$ cat src/rtl/block_ram_arbiter.sv
// block_ram_arbiter
//   Shares one block_ram TileLink-UL port between instruction fetch (port 0)
//   and data load/store (port 1). One grant per cycle, round-robin on
//   conflicts, fixed one-cycle response latency. Addresses outside the RAM
//   window are answered locally with an error and never reach the RAM.
//
// Ports
//   clock     : global clock, rising edge
//   reset_n   : asynchronous active-low reset
//   req0_tla  : requester 0 (fetch) A channel
//   req0_tld  : requester 0 D channel; d_ready means "A accepted this cycle"
//   req1_tla  : requester 1 (data) A channel
//   req1_tld  : requester 1 D channel; d_ready means "A accepted this cycle"
//   ram_tla   : A channel towards block_ram
//   ram_tld   : D channel from block_ram, one cycle after a_valid
//
// Optional feature (define BLOCK_RAM_ARBITER_STATS_EN)
//   grant0_count, grant1_count : grants per port, wrap at 2^32
//   conflict_count             : cycles with both requesters valid

package block_ram_arbiter_pkg;

  typedef struct packed {
    logic        a_valid;
    logic [2:0]  a_opcode;
    logic [2:0]  a_param;
    logic [1:0]  a_size;
    logic [3:0]  a_source;
    logic [31:0] a_address;
    logic [3:0]  a_mask;
    logic [31:0] a_data;
  } tilelink_a;

  typedef struct packed {
    logic        d_valid;
    logic [2:0]  d_opcode;
    logic [1:0]  d_param;
    logic [1:0]  d_size;
    logic [3:0]  d_source;
    logic        d_error;
    logic [31:0] d_data;
    logic        d_ready;
  } tilelink_d;

  localparam logic [2:0] TL_A_PUT_FULL        = 3'd0;
  localparam logic [2:0] TL_A_PUT_PARTIAL     = 3'd1;
  localparam logic [2:0] TL_A_GET             = 3'd4;
  localparam logic [2:0] TL_D_ACCESS_ACK      = 3'd0;
  localparam logic [2:0] TL_D_ACCESS_ACK_DATA = 3'd1;

endpackage

module block_ram_arbiter
  import block_ram_arbiter_pkg::*;
#(
  parameter logic [31:0] addr_mask = 32'hF000_0000,
  parameter logic [31:0] addr_tag  = 32'h0000_0000
) (
  input  logic      clock,
  input  logic      reset_n,
  input  tilelink_a req0_tla,
  output tilelink_d req0_tld,
  input  tilelink_a req1_tla,
  output tilelink_d req1_tld,
  output tilelink_a ram_tla,
  input  tilelink_d ram_tld
`ifdef BLOCK_RAM_ARBITER_STATS_EN
  ,
  output logic [31:0] grant0_count,
  output logic [31:0] grant1_count,
  output logic [31:0] conflict_count
`endif
);

  logic       valid0;
  logic       valid1;
  logic       hit0;
  logic       hit1;
  logic       grant0;
  logic       grant1;
  logic       accept;
  logic       win_hit;
  tilelink_a  win_tla;
  tilelink_d  rsp;

  // last_grant holds the index of the port granted most recently
  logic       last_grant;
  logic       inflight_valid;
  logic       inflight_owner;
  logic       inflight_err;
  logic [3:0] inflight_source;

  // The RAM's own valid/source/ready are not needed: the response slot is
  // tracked locally, so a RAM answer with no matching slot is simply ignored.
  logic       unused_ram_fields;
  assign unused_ram_fields = ^{ram_tld.d_valid, ram_tld.d_source, ram_tld.d_ready};

  // Requests are masked while reset is asserted so nothing is granted or
  // forwarded to the RAM during reset.
  assign valid0 = reset_n && req0_tla.a_valid;
  assign valid1 = reset_n && req1_tla.a_valid;
  assign hit0   = ((req0_tla.a_address & addr_mask) == addr_tag);
  assign hit1   = ((req1_tla.a_address & addr_mask) == addr_tag);

  // Port 1 wins when it is alone, or on a conflict when port 0 was granted last.
  assign grant1  = valid1 && (!valid0 || !last_grant);
  assign grant0  = valid0 && !grant1;
  assign accept  = grant0 || grant1;
  assign win_tla = grant1 ? req1_tla : req0_tla;
  assign win_hit = grant1 ? hit1 : hit0;

  // Only decoded hits are forwarded; misses are answered locally next cycle.
  always_comb begin
    ram_tla         = win_tla;
    ram_tla.a_valid = accept && win_hit;
  end

  // Remember who was granted and how the response must be formed one cycle later.
  always_ff @(posedge clock or negedge reset_n) begin
    if (!reset_n) begin
      last_grant      <= 1'b1;
      inflight_valid  <= 1'b0;
      inflight_owner  <= 1'b0;
      inflight_err    <= 1'b0;
      inflight_source <= 4'd0;
    end else begin
      inflight_valid <= accept;
      if (accept) begin
        last_grant      <= grant1;
        inflight_owner  <= grant1;
        inflight_err    <= !win_hit;
        inflight_source <= win_tla.a_source;
      end
    end
  end

  // Build the response for the owner of the in-flight slot; the other port
  // sees an idle D channel. d_ready reflects this cycle's A acceptance.
  always_comb begin
    rsp = '0;
    if (inflight_valid) begin
      rsp.d_valid  = 1'b1;
      rsp.d_source = inflight_source;
      if (inflight_err) begin
        rsp.d_opcode = TL_D_ACCESS_ACK_DATA;
        rsp.d_error  = 1'b1;
      end else begin
        rsp.d_opcode = ram_tld.d_opcode;
        rsp.d_param  = ram_tld.d_param;
        rsp.d_size   = ram_tld.d_size;
        rsp.d_data   = ram_tld.d_data;
        rsp.d_error  = ram_tld.d_error;
      end
    end
    req0_tld         = inflight_owner ? '0 : rsp;
    req1_tld         = inflight_owner ? rsp : '0;
    req0_tld.d_ready = grant0;
    req1_tld.d_ready = grant1;
  end

`ifdef BLOCK_RAM_ARBITER_STATS_EN
  // Grant and conflict statistics, each counted on the edge closing the cycle.
  always_ff @(posedge clock or negedge reset_n) begin
    if (!reset_n) begin
      grant0_count   <= 32'd0;
      grant1_count   <= 32'd0;
      conflict_count <= 32'd0;
    end else begin
      if (grant0) begin
        grant0_count <= grant0_count + 32'd1;
      end
      if (grant1) begin
        grant1_count <= grant1_count + 32'd1;
      end
      if (valid0 && valid1) begin
        conflict_count <= conflict_count + 32'd1;
      end
    end
  end
`endif

endmodule

$ cat config.mk
export PLATFORM = ihp-sg13g2
export DESIGN_NAME = block_ram_arbiter
export DESIGN_NICKNAME = d
export VERILOG_FILES = /design/src/rtl/block_ram_arbiter.sv
export SDC_FILE = /design/constraint.sdc
export NUM_CORES = 1
export LEC_CHECK = 0
export BUFFER_PORTS_ARGS = -buffer_cell sg13g2_buf_2
export CAP_MARGIN = 20
export CORE_ASPECT_RATIO = 0.9
export CORE_MARGIN = 20
export CORE_UTILIZATION = 30
export CTS_BUF_LIST = sg13g2_buf_4
export CTS_CLUSTER_DIAMETER = 150
export CTS_CLUSTER_SIZE = 5
export DETAILED_ROUTE_END_ITERATION = 8
export PLACE_DENSITY = 0.84
export SYNTH_ARGS = -nofsm -noshare
export SYNTH_HDL_FRONTEND = slang
export SYNTH_SLANG_ARGS = --single-unit
$ cat constraint.sdc
create_clock -name clock -period 1.2 [get_ports clock]
set_input_delay 0.12 -clock clock [delete_from_list [all_inputs] [get_ports clock]]
set_output_delay 0.12 -clock clock [all_outputs]
set_load 0.02 [all_outputs]
After elaboration in Yosys (flattened, before gate mapping):

Cells that the tools add are included.

* output and inout bits: 173
* register bits after elaboration: 8
* input bits: 210
* word-level logic and storage cells: 27

* mux-type cells: 9
* reduce and logical (&&, ||, !) cells: 13

Operators by type and width (count)
* $mux 46: 2
* $mux 80: 1
* $logic_not 32->1: 2
* $mux 45: 1
* $mux 32: 1
* $logic_and 1x1->1: 5
* $logic_not 1->1: 4
* $mux 4: 1
* $mux 3: 1
* $logic_or 1x1->1: 2
* $mux 1: 2

Depth between registers and ports, before layout:

Gate-level depths: netlist of the first run.

* word-level depth: 8
* depth in mapped cells: 6
* mapped depth without buffers: 4

Worst setup path after synthesis of the first run:

OpenSTA, ideal clock, no wires.

* path type: flip-flop to flip-flop
* start point: reg last_grant
* end point: reg inflight_source[1]
* stages on the path, launching flop included: 6
* slack: 295 ps
* clock period less this slack: 905 ps
* arrival: 783 ps
* setup time: 122 ps
* buffers on the path: 1
* data required time: 1078 ps
* path through: dfrbpq_1 inv_2 a21oi_2 buf_8 mux2_2 mux2_1

RTL lines
* start: declaration: RTL line 87 `logic last_grant;`
* start signal: assignment: RTL line 129 `last_grant <= grant1;`
* end signal: assignment: RTL line 132 `inflight_source <= win_tla.a_source;`
* end: declaration: RTL line 91 `logic [3:0] inflight_source;`

==> results.cfg, run 1 <==
[timing]
skew_ps = 1.882
finalCriticalPeriod_ps = 1189
finalSetupTns_ps = 0
fanout_violations = 0
hold_ws_ps = 163.9
layout_setup_ws_ps = 11.28
rsz0062_at_grt = true
setup_viol_count_final = 0
slew_headroom_pct = 91.40
post-route-period-util_pct = 99.06
drv_slew = 0
tightest_slew_ps = 215.7
max_freq_ghz = 0.8412
finalHoldViolations = 0

[yosys]
synth_warnings = 1
synth_comb_area_leader = multiplexers
syn_area_um2 = 3251
ys_seq_area_share_pct = 12.05
syn-num-nets = 434
syn_inst = 224
yosys.area_share.xor_xnor_pct = 0
synthMuxAreaShare_pct = 47.66
synth_seq_cells = 8
syn-mean-instance-area_um2 = 14.52
synthSimpleGateAreaFrac_pct = 28.52
ys_types = 18
synth_compound_area_share_pct = 1.674

[clock_tree]
h-tree-depth = 1
cts_buffers = 3
worstSkewPairLatency_ps = 160
ctsLongestPathBuffers = 2
clockRootBuffer = buf_4
cts_sinks = 8
path_clk_slew_ps = 30
cts_tree = done

[floorplanning]
die_h_um = 138.8
initial_core_util_pct = 31.44
io_pins = 383
core-area_um2 = 10340
design.die.area_um2 = 20780
die_w_um = 149.7
rows = 25
nWellTaps = 0

[drt]
totalWireLength_um = 21670
vias = 3153
viasPerCell = 5.077
dr.first_iter.drc_count = 241
drc = 0
dr.pass1.iters = 4
wl_per_cell_um = 34.90
ant_nets = 0

[worst_setup_path]
worstPathRequired_ps = 1080
cp_num_buf_inv = 5
criticalPathCategory = reg -> out
r2r_start = last_grant
cp_slowest_stage_delay_ps = 200
critPathMaxFanout = 8
start_kind = flip-flop
end_kind = output pin
worstPathArrival_ps = 1070
cp_top_family = buffers and inverters
path_cells = inv_2, a21oi_2, buf_8, buf_16, buf_2, mux2_1, buf_8
regToRegSetupSlack_ps = 210
path_common_cell = buf_8
rr_worst_depth = 6
slowest_stage = dfrbpq_2
r2r_end = inflight_source[1]

[place]
pre_cts_slack_ps = 17.56
numPortBuffers = 376
dp_hpwl_um = 18800
dpl-instance-area_um2 = 6648
place.gp.congestion = 0.7139

[worst_hold_path]
hp-start = req0_tla[80]
hold_path_depth = 3
hp-class = in -> reg
hold_end = last_grant

[final_layout]
syn2layout_area_growth_pct = 124.3
drive_above_1_share_pct = 67.31
final_area_um2 = 7294
antenna_cells = 0
finalNetCount = 833

[global_route]
grt_pass1_vias = 3025
grt_pass1_wl_um = 27160
grt_start_max_net_pins = 9
overflow = 0
antenna_found_initial = 0
grt_use_total_pct = 12.50

[pwr]
ir_worst_vdd_uv = 2596
powerDensity_nw_per_um2 = 251.6
leakagePower_nw = 272.3

[flow_run]
cap_violations = 0

[status]
status = finished clean
-- worst max-delay path by stage --
stage                             from                  to  slack (ps)  cells after the start
final                       last_grant         ram_tla[28]          10                      7
after global placement    req1_tla[80]         ram_tla[18]          50                      7
after detailed placement  req1_tla[80]         ram_tla[25]          20                      7
after floorplan             last_grant  inflight_source[1]         300                      5
after CTS                   last_grant         ram_tla[80]         -40                      6
after global routing        last_grant         ram_tla[28]         -60                      7
-- synth_stat cells --
cell / count / area, um^2
buf_8: 9 / 212.3
nor3_2: 2 / 32.66
nor4_1: 2 / 21.77
a21oi_2: 1 / 14.52
nand2_2: 1 / 10.89
dfrbpq_1: 8 / 391.9
inv_2: 3 / 21.77
nor3_1: 2 / 18.14
buf_1: 4 / 29.03
inv_1: 2 / 10.89
nand2_1: 4 / 29.03
buf_2: 6 / 54.43
mux2_1: 81 / 1470
nor2_1: 6 / 43.55
a21o_1: 1 / 12.70
and2_1: 85 / 771.1
mux2_2: 4 / 79.83
o21ai_1: 3 / 27.22
-- routing by layer --
layer,share of wire [%],global-route usage (%),wire length (um)
Metal4,5.5,0.2408,1186
Metal2,48,30.25,10450
Metal5,0,0,0
Metal3,46,20.51,10040
-- what timing repair did --
item,4_1_cts,5_1_grt
gates resized for setup,19,38
gates cloned,0,0
setup buffers,6,3
endpoints found under the setup margin,79,123
pin swaps,1,2
hold buffers,0,0
-- layout make-up --
class                      instances  area, um^2
clock buffer                       3       43.55
fill                             506        3048
inverter                           5       32.66
multi-input combinational        192        2531
sequential                         8       397.4
timing repair buffer             413        4289
-- layout by cell type (no fill, tap or decap), drive strengths merged --
master / instances
nor2: 6
nand2: 5
o21ai: 3
a21oi: 1
nor3: 4
dfrbpq: 8
mux2: 85
and2: 85
buf: 416
inv: 5
a21o: 1
nor4: 2
-- flip-flops by register name, summed over array words and instances (netlist names) --
signal / cells
inflight_owner: 1
inflight_source: 4
inflight_valid: 1
last_grant: 1
inflight_err: 1
-- worst register-to-register path, stage delays in order (launching register included) --
cell,delay [ps]
dfrbpq_2,200
inv_2,30
a21oi_2,120
buf_8,130
buf_8,90
mux2_2,190
mux2_1,110
-- stage by stage --
stage | util (%) | cells | total power (W)
floorplan | - | 224 | 0.0009977
global placement | 64.28 | 610 | 0.001503
detailed placement | 64.28 | 610 | 0.001531
CTS | 66.61 | 619 | 0.001728
global route | 70.53 | 621 | 0.001916
finish | 70.53 | 621 | 0.001835
-- kinds of logic after synthesis --
kind of cell | count (synthesis)
flip-flops | 8
buffers and inverters | 24
AO/OA/AOI/OAI | 5
multiplexers | 85
AND/OR/NAND/NOR | 102
-- power by group --
part	internal [W]	total (W)	switching [W]
registers	0.000407	0.000428	0.0000216
logic	0.000693	0.00126	0.000567
clock network	0.0000912	0.000147	0.0000552
total	0.00119	0.00183	0.000644
(Power assumes the default switching activity.)
==> run 2, diff against run 1 <==
--- a/config.mk
+++ b/config.mk
@@ -7,7 +7,7 @@
 export LEC_CHECK = 0
 export BUFFER_PORTS_ARGS = -buffer_cell sg13g2_buf_2
 export CAP_MARGIN = 20
-export CORE_ASPECT_RATIO = 0.9
+export CORE_ASPECT_RATIO = 1.75
 export CORE_MARGIN = 20
 export CORE_UTILIZATION = 30
 export CTS_BUF_LIST = sg13g2_buf_4
==> run 2 against run 1 <==
Effect of this change:
- critical endpoint is now ram_tla[53]
- register-to-register slack is essentially flat
- power shrank 3.5%
- core utilization shrank 2.5 points
==> results.cfg, run 2 (synthesis gave the netlist of run 1 again) <==
[floorplanning]
die_w_um = 118.7
io_pins = 383
core-area_um2 = 10350
design.die.area_um2 = 21090
initial_core_util_pct = 31.41
rows = 35
nWellTaps = 0
die_h_um = 177.7

[global_route]
grt_pass1_vias = 3168
antenna_found_initial = 0
grt_pass1_wl_um = 29040
overflow = 0
grt_start_max_net_pins = 9
grt_use_total_pct = 13.52

[timing]
max_freq_ghz = 0.8465
post-route-period-util_pct = 98.44
finalCriticalPeriod_ps = 1181
slew_headroom_pct = 90.60
hold_ws_ps = 195.8
finalHoldViolations = 0
rsz0062_at_grt = true
drv_slew = 0
tightest_slew_ps = 235.6
finalSetupTns_ps = 0
fanout_violations = 0
setup_viol_count_final = 0
skew_ps = 2.864

[final_layout]
largest_reg_flops = 4
largest-register = inflight_source
regArea_um2 = 395.5
syn2layout_area_growth_pct = 116.6
final_area_um2 = 7042
drive_above_1_share_pct = 66.45
final_common_cell = buf_2
final_cells = 626
multi_input_area_um2 = 2531
final_cell_mix = 377 x buf_2, 85 x and2_1, 81 x mux2_1
num-fill-cells = 523
finalNetCount = 838
antenna_cells = 0

[place]
numPortBuffers = 376
dp_hpwl_um = 19930
place.gp.congestion = 0.7118
dpl-instance-area_um2 = 6697
dpl.cell_count = 614

[pwr]
switching_power_w = 0.0006361
pwr-share-comb_pct = 67.6
seqPwrFrac_pct = 24.2
p_int_w = 0.001134
powerDensity_nw_per_um2 = 251.4
swShare_pct = 35.94
ir_worst_vdd_uv = 7005
clkPwrFrac_pct = 8.2
leakagePower_nw = 280.3

[clock_tree]
path_clk_slew_ps = 30
worstSkewPairLatency_ps = 160
clockRootBuffer = buf_4
cts_sinks = 8
h-tree-depth = 1
cts_tree = done
ctsLongestPathBuffers = 2
cts_buffers = 3

[worst_setup_path]
slowest_stage = dfrbpq_2
worstPathRequired_ps = 1080
cp_slowest_stage_delay_ps = 190
worstPathArrival_ps = 1060
critPathMaxFanout = 8
start_kind = flip-flop
end_kind = output pin
criticalPathCategory = reg -> out
path_cells = inv_2, a21oi_2, buf_8, buf_4, mux2_1, buf_2

[status]
status = finished clean

[drt]
drc = 0
vias = 3193
dr.first_iter.drc_count = 153
ant_nets = 0
dr.pass1.iters = 4
wl_per_cell_um = 34.83
totalWireLength_um = 21800
viasPerCell = 5.101

[worst_hold_path]
hp-class = in -> reg

[flow_run]
cap_violations = 0
run 2: cell types whose count changed in the layout (fill, tap and decap cells not counted):
| cell | delta |
|---|---|
| buf_16 | -7 |
| buf_1 | +6 |
| buf_8 | -1 |
| buf_4 | -3 |
| dfrbpq_2 | -1 |
| buf_2 | +10 |
| dfrbpq_1 | +1 |
run 2: what timing repair did:
action,4_1_cts,5_1_grt
pin swaps,2,1
setup buffers,3,6
gates resized for setup,9,24
hold buffers,0,0
endpoints found under the setup margin,53,113
run 2: final cells by class:
cell class	instances	share of cell area [%]
repair buffers	418	57.36
multi-input cells	192	35.94
flip-flops and latches	8	5.617
clock buffers	3	0.6184
inverters	5	0.4638
run 2: final timing paths:
path | from | end | slack, ps | cells after the start
max in group asynchronous | reset_n | inflight_source[0] | 780 | 2
worst min-delay path | req0_tla[80] | last_grant | 200 | 3
worst max-delay path | last_grant | ram_tla[53] | 20 | 6
worst min register to register | inflight_source[2] | inflight_source[2] | 330 | 1
min in group asynchronous | reset_n | inflight_valid | 390 | 2
worst max register to register | last_grant | inflight_source[0] | 200 | 6
run 2: worst max-delay path: cells and delay by family, from the launching register on:
kind	cells	cell delay, ps
AOI/OAI and AO/OA	1	140
buffers and inverters	4	390
DFF	1	190
muxes	1	180
run 2: metrics by stage:
step,power (W),setup slack (ps),util [%]
2_1_floorplan,0.0009977,295.2,-
3_3_place_gp,0.001512,130.8,64.70
5_1_grt,0.001853,-23.48,68.03
6_report,0.001770,18.67,68.03
4_1_cts,0.001708,-24.06,65.92
3_5_place_dp,0.001545,75.26,64.70
run 2: power groups by stage:
stage / clock (W) / sequential [W] / combinational, W
final: 0.000145 / 0.000428 / 0.00120
after global routing: 0.000161 / 0.000433 / 0.00126
after CTS: 0.000148 / 0.000427 / 0.00113
after detailed placement: 0 / 0.000430 / 0.00112
after global placement: 0 / 0.000428 / 0.00108
after floorplan: 0 / 0.000422 / 0.000575
run 2: per-layer routing:
layer / wire, um / track usage (%) / vias up
Metal1: - / - / 1563
Metal2: 10140 / 31.99 / 1485
Metal3: 10140 / 21.66 / 135
Metal4: 1335 / 1.293 / 10
Metal5: 191 / 0.4677 / -
==> run 3, diff against run 2 <==
--- a/config.mk
+++ b/config.mk
@@ -7,7 +7,6 @@
 export LEC_CHECK = 0
 export BUFFER_PORTS_ARGS = -buffer_cell sg13g2_buf_2
 export CAP_MARGIN = 20
-export CORE_ASPECT_RATIO = 1.75
 export CORE_MARGIN = 20
 export CORE_UTILIZATION = 30
 export CTS_BUF_LIST = sg13g2_buf_4
==> run 3 against run 2 <==
Effect of this change:
- combinational power is 4% lower
- core utilization shrank 0.29 points
- maximum frequency grew 1.2%
- sequential power hardly changed
- clock skew shrank 2.5 ps
- clock power barely moved
- wire length decreased by 6.0%
- largest cell class unchanged
- highest routed layer is now Metal4
==> results.cfg, run 3 (synthesis gave the netlist of run 1 again) <==
[final_layout]
syn2layout_area_growth_pct = 112.3
final_cell_mix = 380 x buf_2, 85 x and2_1, 81 x mux2_1
antenna_cells = 0
final_cells = 619
num-fill-cells = 529
finalNetCount = 831
final_common_cell = buf_2
drive_above_1_share_pct = 66.40
largest-register = inflight_source
final_area_um2 = 6902
largest_reg_flops = 4

[floorplanning]
design.die.area_um2 = 20770
rows = 26
die_h_um = 144.1
initial_core_util_pct = 31.91
core-area_um2 = 10190
io_pins = 383
nWellTaps = 0
die_w_um = 144.1

[global_route]
antenna_found_initial = 0
grt_use_total_pct = 12.55
grt_start_max_net_pins = 9
grt_pass1_vias = 3010
overflow = 0
grt_pass1_wl_um = 27690

[pwr]
leakagePower_nw = 272.8
powerDensity_nw_per_um2 = 248.7
ir_worst_vdd_uv = 2902

[timing]
finalHoldViolations = 0
fanout_violations = 0
drv_slew = 0
hold_ws_ps = 177.9
rsz0062_at_grt = true
max_freq_ghz = 0.8567
post-route-period-util_pct = 97.27
setup_viol_count_final = 0
slew_headroom_pct = 91.68
skew_ps = 0.3992
finalSetupTns_ps = 0
finalCriticalPeriod_ps = 1167
tightest_slew_ps = 208.6

[worst_hold_path]
hp-start = req0_tla[80]
hp-class = in -> reg

[clock_tree]
ctsHoldBuffers = 0
ctsLongestPathBuffers = 2
clockRootBuffer = buf_4
h-tree-depth = 1
path_clk_slew_ps = 30
cts_sinks = 8
cts_tree = done
worstSkewPairLatency_ps = 160
cts_buffers = 3

[drt]
viasPerCell = 4.843
totalWireLength_um = 20490
vias = 2998
wl_per_cell_um = 33.11
dr.first_iter.drc_count = 127
dr.pass1.iters = 4
drc = 0
ant_nets = 0

[worst_setup_path]
r2r_start = last_grant
critPathMaxFanout = 8
worstPathArrival_ps = 1050
end_kind = output pin
criticalPathCategory = reg -> out
start_kind = flip-flop
worstPathRequired_ps = 1080
cp-startpoint = inflight_valid

[place]
place.gp.congestion = 0.7004
numPortBuffers = 376
dpl-instance-area_um2 = 6644
dp_hpwl_um = 19060
dpl.cell_count = 613

[status]
status = finished clean

[flow_run]
cap_violations = 0
## run 3: changes by cell type in the layout (fill, tap and decap cells not counted)
cell and delta:
buf_4 -4, buf_8 -4, buf_2 +3, buf_1 -2
## run 3: where the power goes
part | total [W] | internal [W] | switching, W
logic | 0.00115 | 0.000611 | 0.000536
registers | 0.000428 | 0.000406 | 0.0000221
clock network | 0.000142 | 0.0000911 | 0.0000504
total | 0.00172 | 0.00111 | 0.000608
## run 3: critical path: stages (launching register included)
cell	delay (ps)
dfrbpq_1	190
inv_2	60
nor3_2	150
buf_8	120
buf_1	140
and2_1	120
buf_2	110
## run 3: path summary, 6_finish.rpt
kind | endpoint | slack [ps] | cells after the start
worst max-delay path | req1_tld[31] | 30 | 6
worst min-delay path | last_grant | 180 | 3
worst max register to register | inflight_source[0] | 310 | 6
worst min register to register | last_grant | 290 | 1
max in group asynchronous | inflight_source[1] | 800 | 2
min in group asynchronous | last_grant | 380 | 2
## run 3: final cells by class
| class | count | area, um^2 | area share (%) |
|---|---|---|---|
| clock buffer | 3 | 43.55 | 0.6309 |
| sequential | 8 | 395.5 | 5.731 |
| timing repair buffer | 411 | 3899 | 56.49 |
| inverter | 5 | 32.66 | 0.4732 |
| multi-input combinational | 192 | 2531 | 36.67 |
## run 3: what timing repair did
action,4_1_cts,5_1_grt
gates resized for setup,19,11
endpoints found under the setup margin,91,74
pin swaps,2,0
setup buffers,3,0
## run 3: layer usage
layer	GRT usage, %	wire length, um	up-vias	share of wire (%)
Metal5	0	0	-	0
Metal4	0.3069	317	0	1.5
Metal3	20.24	9496	64	46
Metal2	30.95	10680	1384	52
Metal1	-	-	1550	-
## run 3: stage by stage
step	power [W]	util, %	setup WS [ps]
floorplan	0.0009977	-	295.2
global placement	0.001497	65.21	70.62
detailed placement	0.001524	65.21	54.46
CTS	0.001702	66.99	-2.307
global route	0.001795	67.74	-46.39
finish	0.001717	67.74	32.72
